===== src/rtl/data_mem_arb_pkg.sv =====
// Shared types and sizing helpers for the data memory arbiter.
package data_mem_arb_pkg;

    typedef enum logic {
        ST_IDLE      = 1'b0,
        ST_READ_WAIT = 1'b1
    } arb_state_e;

    function automatic int idx_width(input int n);
        return (n > 1) ? $clog2(n) : 1;
    endfunction

    function automatic int cnt_width(input int lat);
        return $clog2(lat + 1);
    endfunction

endpackage


===== src/rtl/rr_arbiter.sv =====
// Combinational request picker: round-robin starting at i_ptr, or fixed
// priority (lowest index wins) when FIXED_PRIO is set.
module rr_arbiter
    import data_mem_arb_pkg::*;
#(
    parameter int N          = 2,
    parameter bit FIXED_PRIO = 1'b0,
    parameter int IW         = idx_width(N)
) (
    input  logic [N-1:0]  i_req,
    input  logic [IW-1:0] i_ptr,
    output logic [N-1:0]  o_grant,
    output logic [IW-1:0] o_grant_idx,
    output logic          o_any_grant
);

    logic [IW-1:0] w_idx;

    always_comb begin
        o_grant     = '0;
        o_grant_idx = '0;
        o_any_grant = 1'b0;
        w_idx       = '0;
        for (int k = 0; k < N; k++) begin
            w_idx = FIXED_PRIO ? IW'(k) : IW'((int'(i_ptr) + k) % N);
            if (!o_any_grant && i_req[w_idx]) begin
                o_any_grant    = 1'b1;
                o_grant[w_idx] = 1'b1;
                o_grant_idx    = w_idx;
            end
        end
    end

endmodule


===== src/rtl/data_mem_arbiter.sv =====
// Serialises N DataMemory-style masters onto one single-ported memory,
// stalling each master until its write is taken or its read data returns.
//
//   state        | meaning
//   ST_IDLE      | arbitrate; writes complete here, a read grant moves on
//   ST_READ_WAIT | memory busy with one read; count down to data return
module data_mem_arbiter
    import data_mem_arb_pkg::*;
#(
    parameter int N_PORTS    = 2,
    parameter int ADDR_W     = 32,
    parameter int DATA_W     = 32,
    parameter int RD_LATENCY = 2,
    parameter bit FIXED_PRIO = 1'b0
) (
    input  logic                             clk,
    input  logic                             reset,
    input  logic [N_PORTS-1:0]               m_en,
    input  logic [N_PORTS-1:0]               m_we,
    input  logic [N_PORTS-1:0][ADDR_W-1:0]   m_addr,
    input  logic [N_PORTS-1:0][DATA_W-1:0]   m_wd,
    output logic [N_PORTS-1:0][DATA_W-1:0]   m_rd,
    output logic [N_PORTS-1:0]               m_stall,
    output logic                             mem_en,
    output logic                             mem_we,
    output logic [ADDR_W-1:0]                mem_addr,
    output logic [DATA_W-1:0]                mem_wd,
    input  logic [DATA_W-1:0]                mem_rd
);

    localparam int            IW  = idx_width(N_PORTS);
    localparam int            CW  = cnt_width(RD_LATENCY);
    localparam logic [CW-1:0] LAT = CW'(RD_LATENCY);

    arb_state_e                       r_state;
    arb_state_e                       w_state_nxt;
    logic [IW-1:0]                    r_ptr;
    logic [IW-1:0]                    r_owner;
    logic [CW-1:0]                    r_cnt;
    logic [N_PORTS-1:0][DATA_W-1:0]   r_rd_hold;

    logic [N_PORTS-1:0]               w_grant;
    logic [IW-1:0]                    w_gidx;
    logic                             w_any;
    logic [IW-1:0]                    w_ptr_nxt;
    logic [N_PORTS-1:0]               w_done;
    logic                             w_rd_done;

    rr_arbiter #(
        .N          (N_PORTS),
        .FIXED_PRIO (FIXED_PRIO),
        .IW         (IW)
    ) u_arb (
        .i_req       (m_en),
        .i_ptr       (r_ptr),
        .o_grant     (w_grant),
        .o_grant_idx (w_gidx),
        .o_any_grant (w_any)
    );

    assign w_ptr_nxt = (int'(w_gidx) == N_PORTS - 1) ? '0 : w_gidx + 1'b1;

    // Everything is gated by reset so all requesters read as stalled.
    always_comb begin
        w_state_nxt = r_state;
        w_done      = '0;
        w_rd_done   = 1'b0;
        mem_en      = 1'b0;
        mem_we      = 1'b0;
        mem_addr    = '0;
        mem_wd      = '0;
        if (!reset) begin
            case (r_state)
                ST_IDLE: begin
                    if (w_any) begin
                        mem_en   = 1'b1;
                        mem_we   = m_we[w_gidx];
                        mem_addr = m_addr[w_gidx];
                        mem_wd   = m_wd[w_gidx];
                        w_done   = w_grant & m_we;
                        if (!m_we[w_gidx]) begin
                            w_state_nxt = ST_READ_WAIT;
                        end
                    end
                end
                ST_READ_WAIT: begin
                    if (r_cnt == CW'(1)) begin
                        w_rd_done       = 1'b1;
                        w_done[r_owner] = 1'b1;
                        w_state_nxt     = ST_IDLE;
                    end
                end
                default: w_state_nxt = ST_IDLE;
            endcase
        end
    end

    always_comb begin
        m_stall = m_en & ~w_done;
        for (int i = 0; i < N_PORTS; i++) begin
            m_rd[i] = (w_rd_done && r_owner == IW'(i)) ? mem_rd : r_rd_hold[i];
        end
    end

    always_ff @(posedge clk) begin
        if (reset) begin
            r_state   <= ST_IDLE;
            r_ptr     <= '0;
            r_cnt     <= '0;
            r_owner   <= '0;
            r_rd_hold <= '0;
        end else begin
            r_state <= w_state_nxt;
            if (r_state == ST_IDLE && w_any) begin
                if (!FIXED_PRIO) begin
                    r_ptr <= w_ptr_nxt;
                end
                if (!m_we[w_gidx]) begin
                    r_owner <= w_gidx;
                    r_cnt   <= LAT;
                end
            end else if (r_state == ST_READ_WAIT) begin
                r_cnt <= r_cnt - 1'b1;
            end
            if (w_rd_done) begin
                r_rd_hold[r_owner] <= mem_rd;
            end
        end
    end

endmodule


===== config.mk =====
export PLATFORM = asap7
export DESIGN_NAME = data_mem_arbiter
export DESIGN_NICKNAME = d
export VERILOG_FILES = /design/src/rtl/data_mem_arb_pkg.sv /design/src/rtl/rr_arbiter.sv /design/src/rtl/data_mem_arbiter.sv
export SDC_FILE = /design/constraint.sdc
export NUM_CORES = 1
export LEC_CHECK = 0
export BUFFER_PORTS_ARGS = -buffer_cell BUFx2_ASAP7_75t_R
export CAP_MARGIN = 20
export CORE_MARGIN = 2
export CORE_UTILIZATION = 30
export CORNER = WC
export DETAILED_ROUTE_END_ITERATION = 10
export PLACE_DENSITY = 0.62
export SETUP_SLACK_MARGIN = 50.0
export SYNTH_ARGS = -nofsm -noshare
export SYNTH_HDL_FRONTEND = slang
export SYNTH_SLANG_ARGS = --single-unit

===== constraint.sdc =====
# times in ps, capacitances in fF
create_clock -name clk -period 500 [get_ports clk]
set_input_delay 75 -clock clk [delete_from_list [all_inputs] [get_ports clk]]
set_output_delay 75 -clock clk [all_outputs]
set_load 1 [all_outputs]

===== asap7_excerpts/config.mk =====
# Excerpt of asap7/config.mk
# A value set with ?= is a default, which the design's own settings replace.
export DONT_USE_CELLS          = *x1p*_ASAP7* *xp*_ASAP7*
export DONT_USE_CELLS          += SDF* ICG*
export IO_PLACER_H             ?= M4
export IO_PLACER_V             ?= M5
export MIN_ROUTING_LAYER       ?= M2
export MIN_CLK_ROUTING_LAYER   ?= M4
export MAX_ROUTING_LAYER       ?= M7

===== asap7_excerpts/tech.lef =====
# Excerpt of asap7/lef/asap7_tech_1x_201209.lef
LAYER M2
  TYPE ROUTING ;
  DIRECTION HORIZONTAL ;
  WIDTH 0.018 ;
  PITCH 0.045 0.036 ;
END M2
LAYER M3
  TYPE ROUTING ;
  DIRECTION VERTICAL ;
  PITCH 0.036 ;
  WIDTH 0.018 ;
END M3
LAYER M4
  TYPE ROUTING ;
  DIRECTION HORIZONTAL ;
  PITCH 0.048 ;
  WIDTH 0.024 ;
END M4
LAYER M5
  TYPE ROUTING ;
  DIRECTION VERTICAL ;
  PITCH 0.048 ;
  WIDTH 0.024 ;
END M5
LAYER M6
  TYPE ROUTING ;
  DIRECTION HORIZONTAL ;
  PITCH 0.064 ;
  WIDTH 0.032 ;
END M6
LAYER M7
  TYPE ROUTING ;
  DIRECTION VERTICAL ;
  PITCH 0.064 ;
  WIDTH 0.032 ;
  TYPE ROUTING ;
  DIRECTION VERTICAL ;
END M7
# Excerpt of asap7/lef/asap7sc7p5t_28_R_1x_220121a.lef
SITE asap7sc7p5t
  CLASS CORE ;
  SIZE 0.054 BY 0.270 ;
END asap7sc7p5t

===== asap7_excerpts/setRC.tcl =====
# Excerpt of asap7/setRC.tcl
# kohm/um and fF/um, for estimates until the routed wires are extracted.
set_layer_rc -layer M2 -resistance 4.62311E-02 -capacitance 1.84542E-01
set_layer_rc -layer M3 -resistance 3.63251E-02 -capacitance 1.53955E-01
set_layer_rc -layer M4 -resistance 2.03083E-02 -capacitance 1.89434E-01
set_layer_rc -layer M5 -resistance 1.93005E-02 -capacitance 1.71593E-01
set_layer_rc -layer M6 -resistance 1.18619E-02 -capacitance 1.76146E-01
set_layer_rc -layer M7 -resistance 1.25311E-02 -capacitance 1.47030E-01
set_wire_rc -signal -resistance 3.23151E-02 -capacitance 1.73323E-01
set_wire_rc -clock -resistance 5.13971E-02 -capacitance 1.44549E-01

===== asap7_excerpts/cells.lib =====
/* Excerpt of the cell library that the flow read, with its values unchanged. Cells: for some kinds
   of gate, the type with the most instances after synthesis of run 1. It also covers part of the
   worst setup path after layout of run 1. Some of that path's arcs have their delay table, with
   only the index points near the path's slews and loads. Of an arc's conditions, only those that
   set its delay on the path are kept. Further tables are examples, with their first few index
   points only. All files have the units and conditions of the first. Everything else is left out.
   */
/* asap7/lib/NLDM/asap7sc7p5t_INVBUF_RVT_SS_nldm_220122.lib.gz */
library (asap7sc7p5t_INVBUF_RVT_SS_nldm_211120) {
  delay_model : table_lookup;
  capacitive_load_unit (1,ff);
  leakage_power_unit : "1pW";
  time_unit : "1ps";
  voltage_unit : "1V";
  nom_temperature : 100;
  nom_voltage : 0.63;
  operating_conditions (PVT_0P63V_100C) {
    process : 1;
    temperature : 100;
    voltage : 0.63;
  }
  lu_table_template (delay_template_7x7_x1) {
    variable_1 : input_net_transition;
    variable_2 : total_output_net_capacitance;
  }
  cell (BUFx12f_ASAP7_75t_R) {
    area : 0.26244;
    pin (Y) {
      direction : output;
      function : "A";
      timing () {
        related_pin : "A";
        timing_sense : positive_unate;
        timing_type : combinational;
        cell_fall (delay_template_7x7_x1) {
          index_1 ("10, 20");
          index_2 ("5.76, 11.52, 23.04");
          values ( \
            "25.4986, 28.969, 34.8363", \
            "29.0593, 32.5401, 38.3437" \
          );
        }
      }
    }
    pin (A) {
      direction : input;
      capacitance : 2.17579;
      rise_capacitance : 2.17579;
      fall_capacitance : 2.17482;
    }
  }
  cell (BUFx2_ASAP7_75t_R) {
    area : 0.0729;
    pin (Y) {
      direction : output;
      function : "A";
      timing () {
        related_pin : "A";
        timing_sense : positive_unate;
        timing_type : combinational;
        cell_rise (delay_template_7x7_x1) {
          index_1 ("10, 20, 40");
          index_2 ("1.44, 2.88");
          values ( \
            "26.3042, 31.6256", \
            "29.897, 35.1704", \
            "36.702, 41.9959" \
          );
        }
      }
    }
    pin (A) {
      direction : input;
      capacitance : 0.5065;
      rise_capacitance : 0.5065;
      fall_capacitance : 0.506375;
    }
  }
  cell (INVx1_ASAP7_75t_R) {
    area : 0.04374;
    pin (Y) {
      direction : output;
      function : "!A";
      timing () {
        related_pin : "A";
        timing_sense : negative_unate;
        timing_type : combinational;
        cell_fall (delay_template_7x7_x1) {
          index_1 ("20, 40, 80");
          index_2 ("1.44, 2.88");
          values ( \
            "17.2632, 24.2587", \
            "23.5335, 31.9242", \
            "32.2549, 44.0278" \
          );
        }
      }
    }
    pin (A) {
      direction : input;
      capacitance : 0.578766;
      rise_capacitance : 0.578766;
      fall_capacitance : 0.578112;
    }
  }
}
/* asap7/lib/NLDM/asap7sc7p5t_OA_RVT_SS_nldm_211120.lib.gz */
library (asap7sc7p5t_OA_RVT_SS_nldm_211120) {
  lu_table_template (delay_template_7x7_x1) {
    variable_1 : input_net_transition;
    variable_2 : total_output_net_capacitance;
  }
  power_lut_template (power_template_7x7_x1) {
    variable_1 : input_transition_time;
    variable_2 : total_output_net_capacitance;
  }
  cell (OA211x2_ASAP7_75t_R) {
    area : 0.11664;
    leakage_power () {
      value : 2244.72;
    }
    pin (Y) {
      direction : output;
      function : "(A1 * B * C) + (A2 * B * C)";
      internal_power () {
        related_pin : "C";
        when : "(!A1 * A2 * B)";
        rise_power (power_template_7x7_x1) {
          index_1 ("5, 10");
          index_2 ("1.44, 2.88, 5.76");
          values ( \
            "0.144204, 0.147983, 0.153356", \
            "0.143526, 0.147316, 0.152739" \
          );
        }
      }
    }
    pin (A1) {
      direction : input;
      capacitance : 0.452518;
      rise_capacitance : 0.450054;
      fall_capacitance : 0.452518;
    }
    pin (A2) {
      direction : input;
      capacitance : 0.481403;
      rise_capacitance : 0.481403;
      fall_capacitance : 0.480953;
    }
    pin (B) {
      direction : input;
      capacitance : 0.364942;
      rise_capacitance : 0.364942;
      fall_capacitance : 0.359935;
    }
    pin (C) {
      direction : input;
      capacitance : 0.375156;
      rise_capacitance : 0.375156;
      fall_capacitance : 0.368269;
    }
  }
  cell (OA21x2_ASAP7_75t_R) {
    area : 0.10206;
    pin (Y) {
      direction : output;
      function : "(A1 * B) + (A2 * B)";
      timing () {
        related_pin : "B";
        timing_sense : positive_unate;
        timing_type : combinational;
        when : "(A1 * !A2)";
        cell_rise (delay_template_7x7_x1) {
          index_1 ("20, 40");
          index_2 ("1.44, 2.88");
          values ( \
            "35.238, 41.0318", \
            "40.1875, 45.9779" \
          );
        }
      }
    }
    pin (A1) {
      direction : input;
      capacitance : 0.513005;
      rise_capacitance : 0.508331;
      fall_capacitance : 0.513005;
    }
    pin (A2) {
      direction : input;
      capacitance : 0.542924;
      rise_capacitance : 0.542924;
      fall_capacitance : 0.542145;
    }
    pin (B) {
      direction : input;
      capacitance : 0.531608;
      rise_capacitance : 0.531608;
      fall_capacitance : 0.525547;
    }
  }
}
/* asap7/lib/NLDM/asap7sc7p5t_SEQ_RVT_SS_nldm_220123.lib */
library (asap7sc7p5t_SEQ_RVT_SS_nldm_220123) {
  lu_table_template (delay_template_7x7) {
    variable_1 : input_net_transition;
    variable_2 : total_output_net_capacitance;
  }
  power_lut_template (passive_power_template_7x1) {
    variable_1 : input_transition_time;
  }
  cell (DFFHQNx1_ASAP7_75t_R) {
    area : 0.2916;
    leakage_power () {
      value : 3148.24;
    }
    pin (QN) {
      direction : output;
      function : "IQN";
      timing () {
        related_pin : "CLK";
        timing_sense : non_unate;
        timing_type : rising_edge;
        cell_rise (delay_template_7x7) {
          index_1 ("20, 40");
          index_2 ("0.72, 1.44");
          values ( \
            "74.3807, 82.0118", \
            "81.1795, 88.81" \
          );
        }
      }
    }
    pin (CLK) {
      direction : input;
      capacitance : 0.446638;
      rise_capacitance : 0.446567;
      fall_capacitance : 0.446638;
      internal_power () {
        when : "(!D * !QN)";
        fall_power (passive_power_template_7x1) {
          index_1 ("5, 10, 20");
          values ( \
            "0.451302, 0.449199, 0.445102" \
          );
        }
      }
    }
    pin (D) {
      direction : input;
      capacitance : 0.524726;
      rise_capacitance : 0.524726;
      fall_capacitance : 0.518657;
    }
    ff (IQN,IQNN) {
      clocked_on : "CLK";
      next_state : "!D";
    }
  }
}
/* asap7/lib/NLDM/asap7sc7p5t_SIMPLE_RVT_SS_nldm_211120.lib.gz */
library (asap7sc7p5t_SIMPLE_RVT_SS_nldm_211120) {
  lu_table_template (delay_template_7x7_x1) {
    variable_1 : input_net_transition;
    variable_2 : total_output_net_capacitance;
  }
  cell (NAND2x1_ASAP7_75t_R) {
    area : 0.08748;
    leakage_power () {
      value : 1019.9;
    }
    pin (Y) {
      direction : output;
      function : "(!A) + (!B)";
    }
    pin (A) {
      direction : input;
      capacitance : 0.924899;
      rise_capacitance : 0.924899;
      fall_capacitance : 0.89242;
    }
    pin (B) {
      direction : input;
      capacitance : 0.924444;
      rise_capacitance : 0.924352;
      fall_capacitance : 0.924444;
    }
  }
  cell (NAND2x2_ASAP7_75t_R) {
    area : 0.1458;
    pin (Y) {
      direction : output;
      function : "(!A) + (!B)";
      timing () {
        related_pin : "B";
        timing_sense : negative_unate;
        timing_type : combinational;
        cell_rise (delay_template_7x7_x1) {
          index_1 ("10, 20, 40, 80");
          index_2 ("1.44, 2.88");
          values ( \
            "14.2328, 19.1879", \
            "17.7064, 22.496", \
            "23.2688, 29.5775", \
            "31.0298, 39.5017" \
          );
        }
      }
    }
    pin (A) {
      direction : input;
      capacitance : 1.79122;
      rise_capacitance : 1.79122;
      fall_capacitance : 1.73033;
    }
    pin (B) {
      direction : input;
      capacitance : 1.91095;
      rise_capacitance : 1.91095;
      fall_capacitance : 1.90864;
    }
  }
  cell (OR5x2_ASAP7_75t_R) {
    area : 0.13122;
    pin (Y) {
      direction : output;
      function : "(A) + (B) + (C) + (D) + (E)";
      timing () {
        related_pin : "C";
        timing_sense : positive_unate;
        timing_type : combinational;
        cell_fall (delay_template_7x7_x1) {
          index_1 ("20, 40, 80");
          index_2 ("2.88, 5.76");
          values ( \
            "94.2956, 106.916", \
            "97.707, 110.305", \
            "104.304, 116.846" \
          );
        }
      }
    }
    pin (A) {
      direction : input;
      capacitance : 0.482378;
      rise_capacitance : 0.482378;
      fall_capacitance : 0.475361;
    }
    pin (B) {
      direction : input;
      capacitance : 0.432073;
      rise_capacitance : 0.428502;
      fall_capacitance : 0.432073;
    }
    pin (C) {
      direction : input;
      capacitance : 0.430421;
      rise_capacitance : 0.424835;
      fall_capacitance : 0.430421;
    }
    pin (D) {
      direction : input;
      capacitance : 0.432765;
      rise_capacitance : 0.425255;
      fall_capacitance : 0.432765;
    }
    pin (E) {
      direction : input;
      capacitance : 0.470521;
      rise_capacitance : 0.460639;
      fall_capacitance : 0.470521;
    }
  }
}

# The excerpt's cells in the synthesized netlist of run 1
synth_cell_usage:
  columns: ["lib_cell", "n", "total_area_um2"]
  rows:
  - ["NAND2x1", 70, 6.124]
  - ["DFFHQNx1", 69, 20.120]
  - ["OA211x2", 69, 8.048]
  - ["OA21x2", 66, 6.736]
  - ["BUFx2", 42, 3.062]
  - ["INVx1", 8, 0.350]
  - ["BUFx12f", 2, 0.525]
  - ["OR5x2", 2, 0.262]
  - ["types not in the excerpt (10)", 290, 29.568]
  - ["all cells", 618, 74.795]

# Cell delays on the worst setup path of the routed design of run 1
# With extracted wires. A load is pins plus wire; the timer also models wire resistance, so a delay can differ from the table's value at that load.
layout_launch:
  path_type: "register -> output"
  launch_clk_at_ps: 92.0
layout_path_arcs:
  columns: ["lib_cell", "pins", "edge_in_out", "wire_delay_in_ps", "in_slew_ps", "fanout", "load_fF", "arc_delay_ps", "t_out_ps"]
  rows:
  - ["DFFHQNx1", "CLK -> QN", "rise -> rise", 0.0, 34.8, 2, 1.27, 85.3, 177.2]
  - ["INVx1", "A -> Y", "rise -> fall", 0.1, 36.1, 3, 1.50, 22.6, 199.9]
  - ["OR5x2", "C -> Y", "fall -> fall", 0.0, 23.8, 3, 3.04, 95.6, 295.5]
  - ["BUFx3", "A -> Y", "fall -> fall", 0.2, 41.8, 1, 3.10, 41.1, 336.8]
  - ["BUFx12f", "A -> Y", "fall -> fall", 0.7, 19.1, 29, 21.29, 35.0, 372.5]
  - ["NAND2x2", "B -> Y", "fall -> rise", 5.9, 34.5, 2, 1.06, 20.2, 398.6]
  - ["OA21x2", "B -> Y", "rise -> rise", 0.1, 25.8, 1, 0.55, 33.1, 431.7]
  - ["BUFx2", "A -> Y", "rise -> rise", 0.0, 13.2, 1, 2.42, 30.7, 462.5]
layout_capture:
  arrival_time_ps: 463.4
  required_ps: 425.0
  path_slack_ps: -38.4

==> results of run 1 <==
where the power goes:
| group | internal, µW | switching (µW) | leakage (µW) |
|---|---|---|---|
| registers | 132 | 1.65 | 0.175 |
| clock network | 55.7 | 48.4 | 0.0370 |
| logic | 69.5 | 43.9 | 1.51 |
| total | 257 | 93.9 | 1.72 |
logic make-up after synthesis:
kind of cell,Yosys count
buffers and inverters,134
and+or+nand+nor,210
DFF,69
AOI/OAI and AO/OA,205
critical path, stage by stage, from the launching register on:
cell and delay (ps):
DFFHQNx1 85, INVx1 23, OR5x2 96, BUFx3 41, BUFx12f 35, NAND2x2 20, OA21x2 33, BUFx2 31
final cells by class:
class | instances | area (µm²)
Fill cell | 1216 | 141
Multi-Input combinational cell | 415 | 41.4
Timing Repair Buffer | 354 | 33.8
Sequential cell | 69 | 20.1
Tap cell | 114 | 3.32
Clock buffer | 13 | 1.79
Inverter | 8 | 0.365
Clock inverter | 3 | 0.262
registers in the layout (all words and copies together) (netlist names):
register,cells
r_owner,1
r_state,1
r_ptr,1
r_rd_hold,64
r_cnt,2
what timing repair did:
item | 4_1_cts | 5_1_grt
pin swaps | 34 | 39
endpoints found under the hold margin | 0 | 0
setup buffers | 10 | 8
endpoints found under the setup margin | 132 | 132
gates cloned | 14 | 10
gates resized for setup | 137 | 99
per-layer routing:
layer	part of all wire	routed length, µm	GRT usage
M2	0.33	824	0.127
M4	0.17	438	0.0637
M3	0.40	1020	0.119
M7	0	0	0
M5	0.10	252	0.0398
M6	0	0	0
path summary, 6_finish.rpt:
path	startpoint	to	slack (ps)	cells past startpoint
worst max-delay path	r_cnt[1]$_SDFFE_PP0P_	m_rd[11]	-38	7
worst min-delay path	reset	r_owner$_SDFFE_PP0P_	30	3
worst max register to register	r_cnt[1]$_SDFFE_PP0P_	r_rd_hold[31]$_SDFFE_PP0P_	110	7
worst min register to register	r_cnt[0]$_SDFFE_PP0P_	r_cnt[0]$_SDFFE_PP0P_	114	2
cell usage in the layout (no fill, tap or decap):
master / count
OA33x2: 1
INVx6: 1
AND3x1: 67
OR3x1: 5
AOI21x1: 1
INVx2: 1
OR5x2: 2
BUFx3: 98
INVx3: 2
BUFx4f: 4
BUFx16f: 3
OA21x2: 66
INVx1: 7
OAI21x1: 2
BUFx24: 1
OA211x2: 69
BUFx2: 211
NAND2x2: 33
BUFx6f: 16
AND2x2: 66
BUFx12f: 24
DFFHQNx1: 69
AO21x1: 66
NAND2x1: 37
BUFx4: 9
BUFx10: 1
through the flow:
step,std cells,setup slack (ps)
after floorplan,618,85.0
after global routing,976,-59.1
after CTS,958,-44.4
final,976,-38.4
after detailed placement,918,24.7
after global placement,918,28.1
==> out/results.tsv, run 1 <==
metric	value	unit
worst slew margin relative to its limit	0.311	
power per cell area	3490	nW/µm²
IR drop worst, VDD	1430	µV
xor/xnor share of the synthesized area	0	
violated checks	negative setup slack	
Synthesized Nets	784	
synth cell count leaders	70 x NAND2x1, 69 x DFFHQNx1, 69 x OA211x2	
routed via count	6566	
number of standard cells after synthesis	618	
mean area per synthesized cell	0.121	µm²
post-DP HPWL	1800	µm
Setup Viol. Count Final	131	
proportion of synthesized flip-flops having asynchronous set or reset	0	
crit path launch type	flip-flop	
share of cells above drive strength 1	0.705	
CP Data Arrival Time	463	ps
core occupancy in the finished layout	0.418	
unrepaired setup endpoints after global routing	true	
final worst slack	-38.4	ps
remaining global-route overflow	0	
leakage dissipation	1.72	µW
width of the chip	19.8	µm
maximum number of buffers from clock root to sink	2	
most area-consuming cells after synthesis	DFFHQNx1 27%, BUFx6f 13%, OA211x2 11%	
CP Data Required Time	425	ps
Post-Route Setup TNS	-2333	ps
Worst Tran Pin Value	221	ps
Hold Crit Class	input port to flip-flop	
yosys synthesis warning count	1	
routed via count divided by cell count	6.73	
signed area change from the synthesized netlist to the final layout	35.1	%
Chip Height	19.8	µm
number of failing hold endpoints at the final stage	0	
first-pass GRT wire length	3400	µm
most instantiated library cell after synthesis	NAND2x1	
Root Buffer Master	BUFx4	
Simple-Gate Fraction of Synth Area	0.247	
instance area at placement	86.5	µm²
area of the core	242	µm²
critical path capture point type	output port	
final wirelength	2530	µm
via count of the first global-routing pass	5803	
post-detailed-route DRC marker count	0	
final total power	352	µW
starting density of the core	0.309	
Inserted Clock Buffers	9	
Total Nets Final	1023	
I/O pins	298	
All-Layer GR Usage	0.0699	
cell row count	57	
clock latency on the worst-skew pair	92	ps
top cell type by total area after synthesis	DFFHQNx1	
synthesized-area fraction occupied by adder cells	0	
Non-Filler Cell Area, Final	101	µm²
number of sinks handled by clock tree synthesis	69	
number of max-cap violations	0	
number of port buffers	297	
Worst Path Class, Setup	flip-flop to output port	
maximum number of pins on one net before global-route repair	68	
total of flip-flops plus latches after synthesis	69	
clock tree skew after final layout	5.36	ps
compound-cell area share of the yosys netlist	0.281	
first-pass iteration count of the detailed router	4	
clock-pin slew on the worst setup and hold paths	35	ps
share of the cycle needed by the critical path after routing	1.08	
hold buffer count at CTS	0	
sequential-to-total area share from yosys stat	0.269	
routability cong.	0.593	
netlist area before placement	74.8	µm²
prevailing post-synth register cell	DFFHQNx1	
TritonCTS clock tree	done	
dominant combinational cell family by area after synthesis	compound AO/OA/AOI/OAI gates	
detailed-route wire length per cell	2.59	µm
result of the run	finished, violations left	
detailed router's first-iteration violation count	161	
critical-path maximum fanout	29	
shortest period the worst path allows	538	ps
# diodes	0	
Cell variety after synth	18	
Routed Antenna Nets	0	
portion of synthesized cell area occupied by the leading cell type	0.269	
Total Die Area	392	µm²
maximum clock frequency	1.86	GHz
# H-tree levels	3	
final slew viol count	0	
final hold slack	29.6	ps
Power figures use the tool's default switching activity.
==> inputs of run 2 (changes only) <==
--- a/config.mk
+++ b/config.mk
@@ -7,6 +7,7 @@
 export LEC_CHECK = 0
 export BUFFER_PORTS_ARGS = -buffer_cell BUFx2_ASAP7_75t_R
 export CAP_MARGIN = 20
+export CORE_ASPECT_RATIO = 1.1
 export CORE_MARGIN = 2
 export CORE_UTILIZATION = 30
 export CORNER = WC
==> out/results.tsv, run 2 (synthesized netlist as in run 1, its figures left out) <==
metric	value	unit
result of the run	finished, violations left	
violated checks	negative setup slack	
cell with the biggest individual delay on the critical path	OR5x2	
number of sinks handled by clock tree synthesis	69	
# diodes	0	
most common library cell in the layout ignoring fill and taps	BUFx2	
clock tree skew after final layout	6.23	ps
critical-path maximum fanout	33	
worst slew margin relative to its limit	0.235	
Crit path buffers/inverters	4	
area of the core	242	µm²
crit path launch type	flip-flop	
cell row count	60	
flip-flop count of the largest register after layout	64	
commonest non-fill, non-tap cells in the layout	214 x BUFx2, 81 x BUFx6f, 69 x OA211x2, 69 x DFFHQNx1, 67 x AND3x1	
first-pass GRT wire length	3560	µm
shortest period the worst path allows	550	ps
first-pass iteration count of the detailed router	4	
via count of the first global-routing pass	6053	
signed area change from the synthesized netlist to the final layout	45.1	%
share of the cycle needed by the critical path after routing	1.10	
detailed router's first-iteration violation count	126	
Worst Tran Pin Value	245	ps
clock-pin slew on the worst setup and hold paths	36	ps
Hold Crit Class	input port to flip-flop	
# H-tree levels	3	
number of failing hold endpoints at the final stage	0	
number of port buffers	297	
routed via count divided by cell count	6.59	
All-Layer GR Usage	0.0722	
leakage dissipation	2.02	µW
maximum number of pins on one net before global-route repair	68	
Chip Height	20.6	µm
width of the chip	19.1	µm
post-DP HPWL	1760	µm
maximum clock frequency	1.82	GHz
post-detailed-route DRC marker count	0	
Worst Path Class, Setup	flip-flop to output port	
final total power	369	µW
Critical Path, Cell by Cell	INVx1, OR5x2, BUFx3, BUFx12f, NAND2x1, OA21x2, BUFx2	
final worst slack	-50.1	ps
TritonCTS clock tree	done	
delay contributed by the slowest stage of the critical path	89	ps
starting density of the core	0.309	
routability cong.	0.595	
delay-heaviest family, CP	buffers and inverters	
CP Data Required Time	425	ps
critical path capture point type	output port	
top register by number of flip-flops	r_rd_hold	
routed via count	6497	
power per cell area	3400	nW/µm²
dpl cells	930	
registers with the most flip-flops	r_rd_hold x64, r_cnt x2	
number of max-cap violations	0	
remaining global-route overflow	0	
unrepaired setup endpoints after global routing	true	
hold buffer count at CTS	0	
Total Nets Final	1027	
Routed Antenna Nets	0	
IR drop worst, VDD	1220	µV
detailed-route wire length per cell	2.49	µm
Total Die Area	392	µm²
final wirelength	2460	µm
clock latency on the worst-skew pair	93	ps
CP Data Arrival Time	475	ps
count of placed standard cells in the final layout, fillers left out	986	
Root Buffer Master	BUFx4	
Setup Viol. Count Final	131	
final slew viol count	0	
I/O pins	298	
share of cells above drive strength 1	0.704	
Inserted Clock Buffers	9	
maximum number of buffers from clock root to sink	2	
==> run 2: cell count changes in the layout (fill, tap and decap cells not counted) <==
cell / before / now
BUFx3: 98 / 33
BUFx12f: 24 / 22
BUFx16f: 3 / 1
BUFx4f: 4 / 5
BUFx6f: 16 / 81
BUFx2: 211 / 214
NAND2x1: 37 / 39
BUFx10: 1 / 3
AND2x4: 0 / 65
NAND2x2: 33 / 31
AND2x2: 66 / 1
BUFx4: 9 / 11
==> run 2: path summary, 6_finish.rpt <==
kind	to	from	slack [ps]	depth (start not counted)
setup / recovery	m_rd[9]	r_cnt[1]$_SDFFE_PP0P_	-50	7
hold / removal	r_owner$_SDFFE_PP0P_	m_we[1]	28	3
setup reg to reg	r_rd_hold[23]$_SDFFE_PP0P_	r_cnt[1]$_SDFFE_PP0P_	109	7
hold reg to reg	r_cnt[0]$_SDFFE_PP0P_	r_cnt[0]$_SDFFE_PP0P_	115	2
==> run 2: area by class of cell <==
class	count	area, µm²
sequential	69	20.1
multi-input combinational	415	45.1
fill	1185	134
tap	120	3.50
clock buffer	13	1.84
inverter	8	0.365
clock inverter	3	0.262
timing repair buffer	358	37.3
==> run 2: power breakdown <==
| group | internal (µW) | total (µW) | switching (µW) |
|---|---|---|---|
| clock | 58.1 | 107 | 48.4 |
| combinational | 79.0 | 129 | 48.4 |
| sequential | 132 | 133 | 1.54 |
| total | 269 | 369 | 98.4 |
==> run 2: worst reg2reg max path: cells and delay by family, from the launching register on <==
kind	cells	stage delay (ps)
buffers and inverters	4	135
and+or+nand+nor	2	109
DFF	1	89
AOI/OAI and AO/OA	1	37
==> run 2: metal layers <==
layer	wire (µm)	GRT usage	vias up
M3	996	0.123	531
M7	0	0	-
M2	774	0.124	3233
M6	0	0	0
M5	175	0.0337	4
M4	513	0.0810	165
M1	-	-	2564
==> run 2: through the flow <==
step	cell area, µm²	util	hold WS, ps	worst slack, ps	setup TNS, ps
2_1_floorplan	74.8	-	88.0	85.0	0
3_5_place_dp	87.1	0.360	103	29.0	0
5_1_grt	109	0.448	21.3	-65.5	-5703
6_report	109	0.448	27.9	-50.1	-3155
3_3_place_gp	87.1	0.360	102	31.6	0
4_1_cts	106	0.437	22.1	-41.0	-3432
==> run 2: repair_timing <==
item / 4_1_cts / 5_1_grt
gates cloned: 17 / 5
pin swaps: 48 / 12
setup buffers: 16 / 2
setup endpoints to repair: 132 / 132
gates resized for setup: 317 / 47
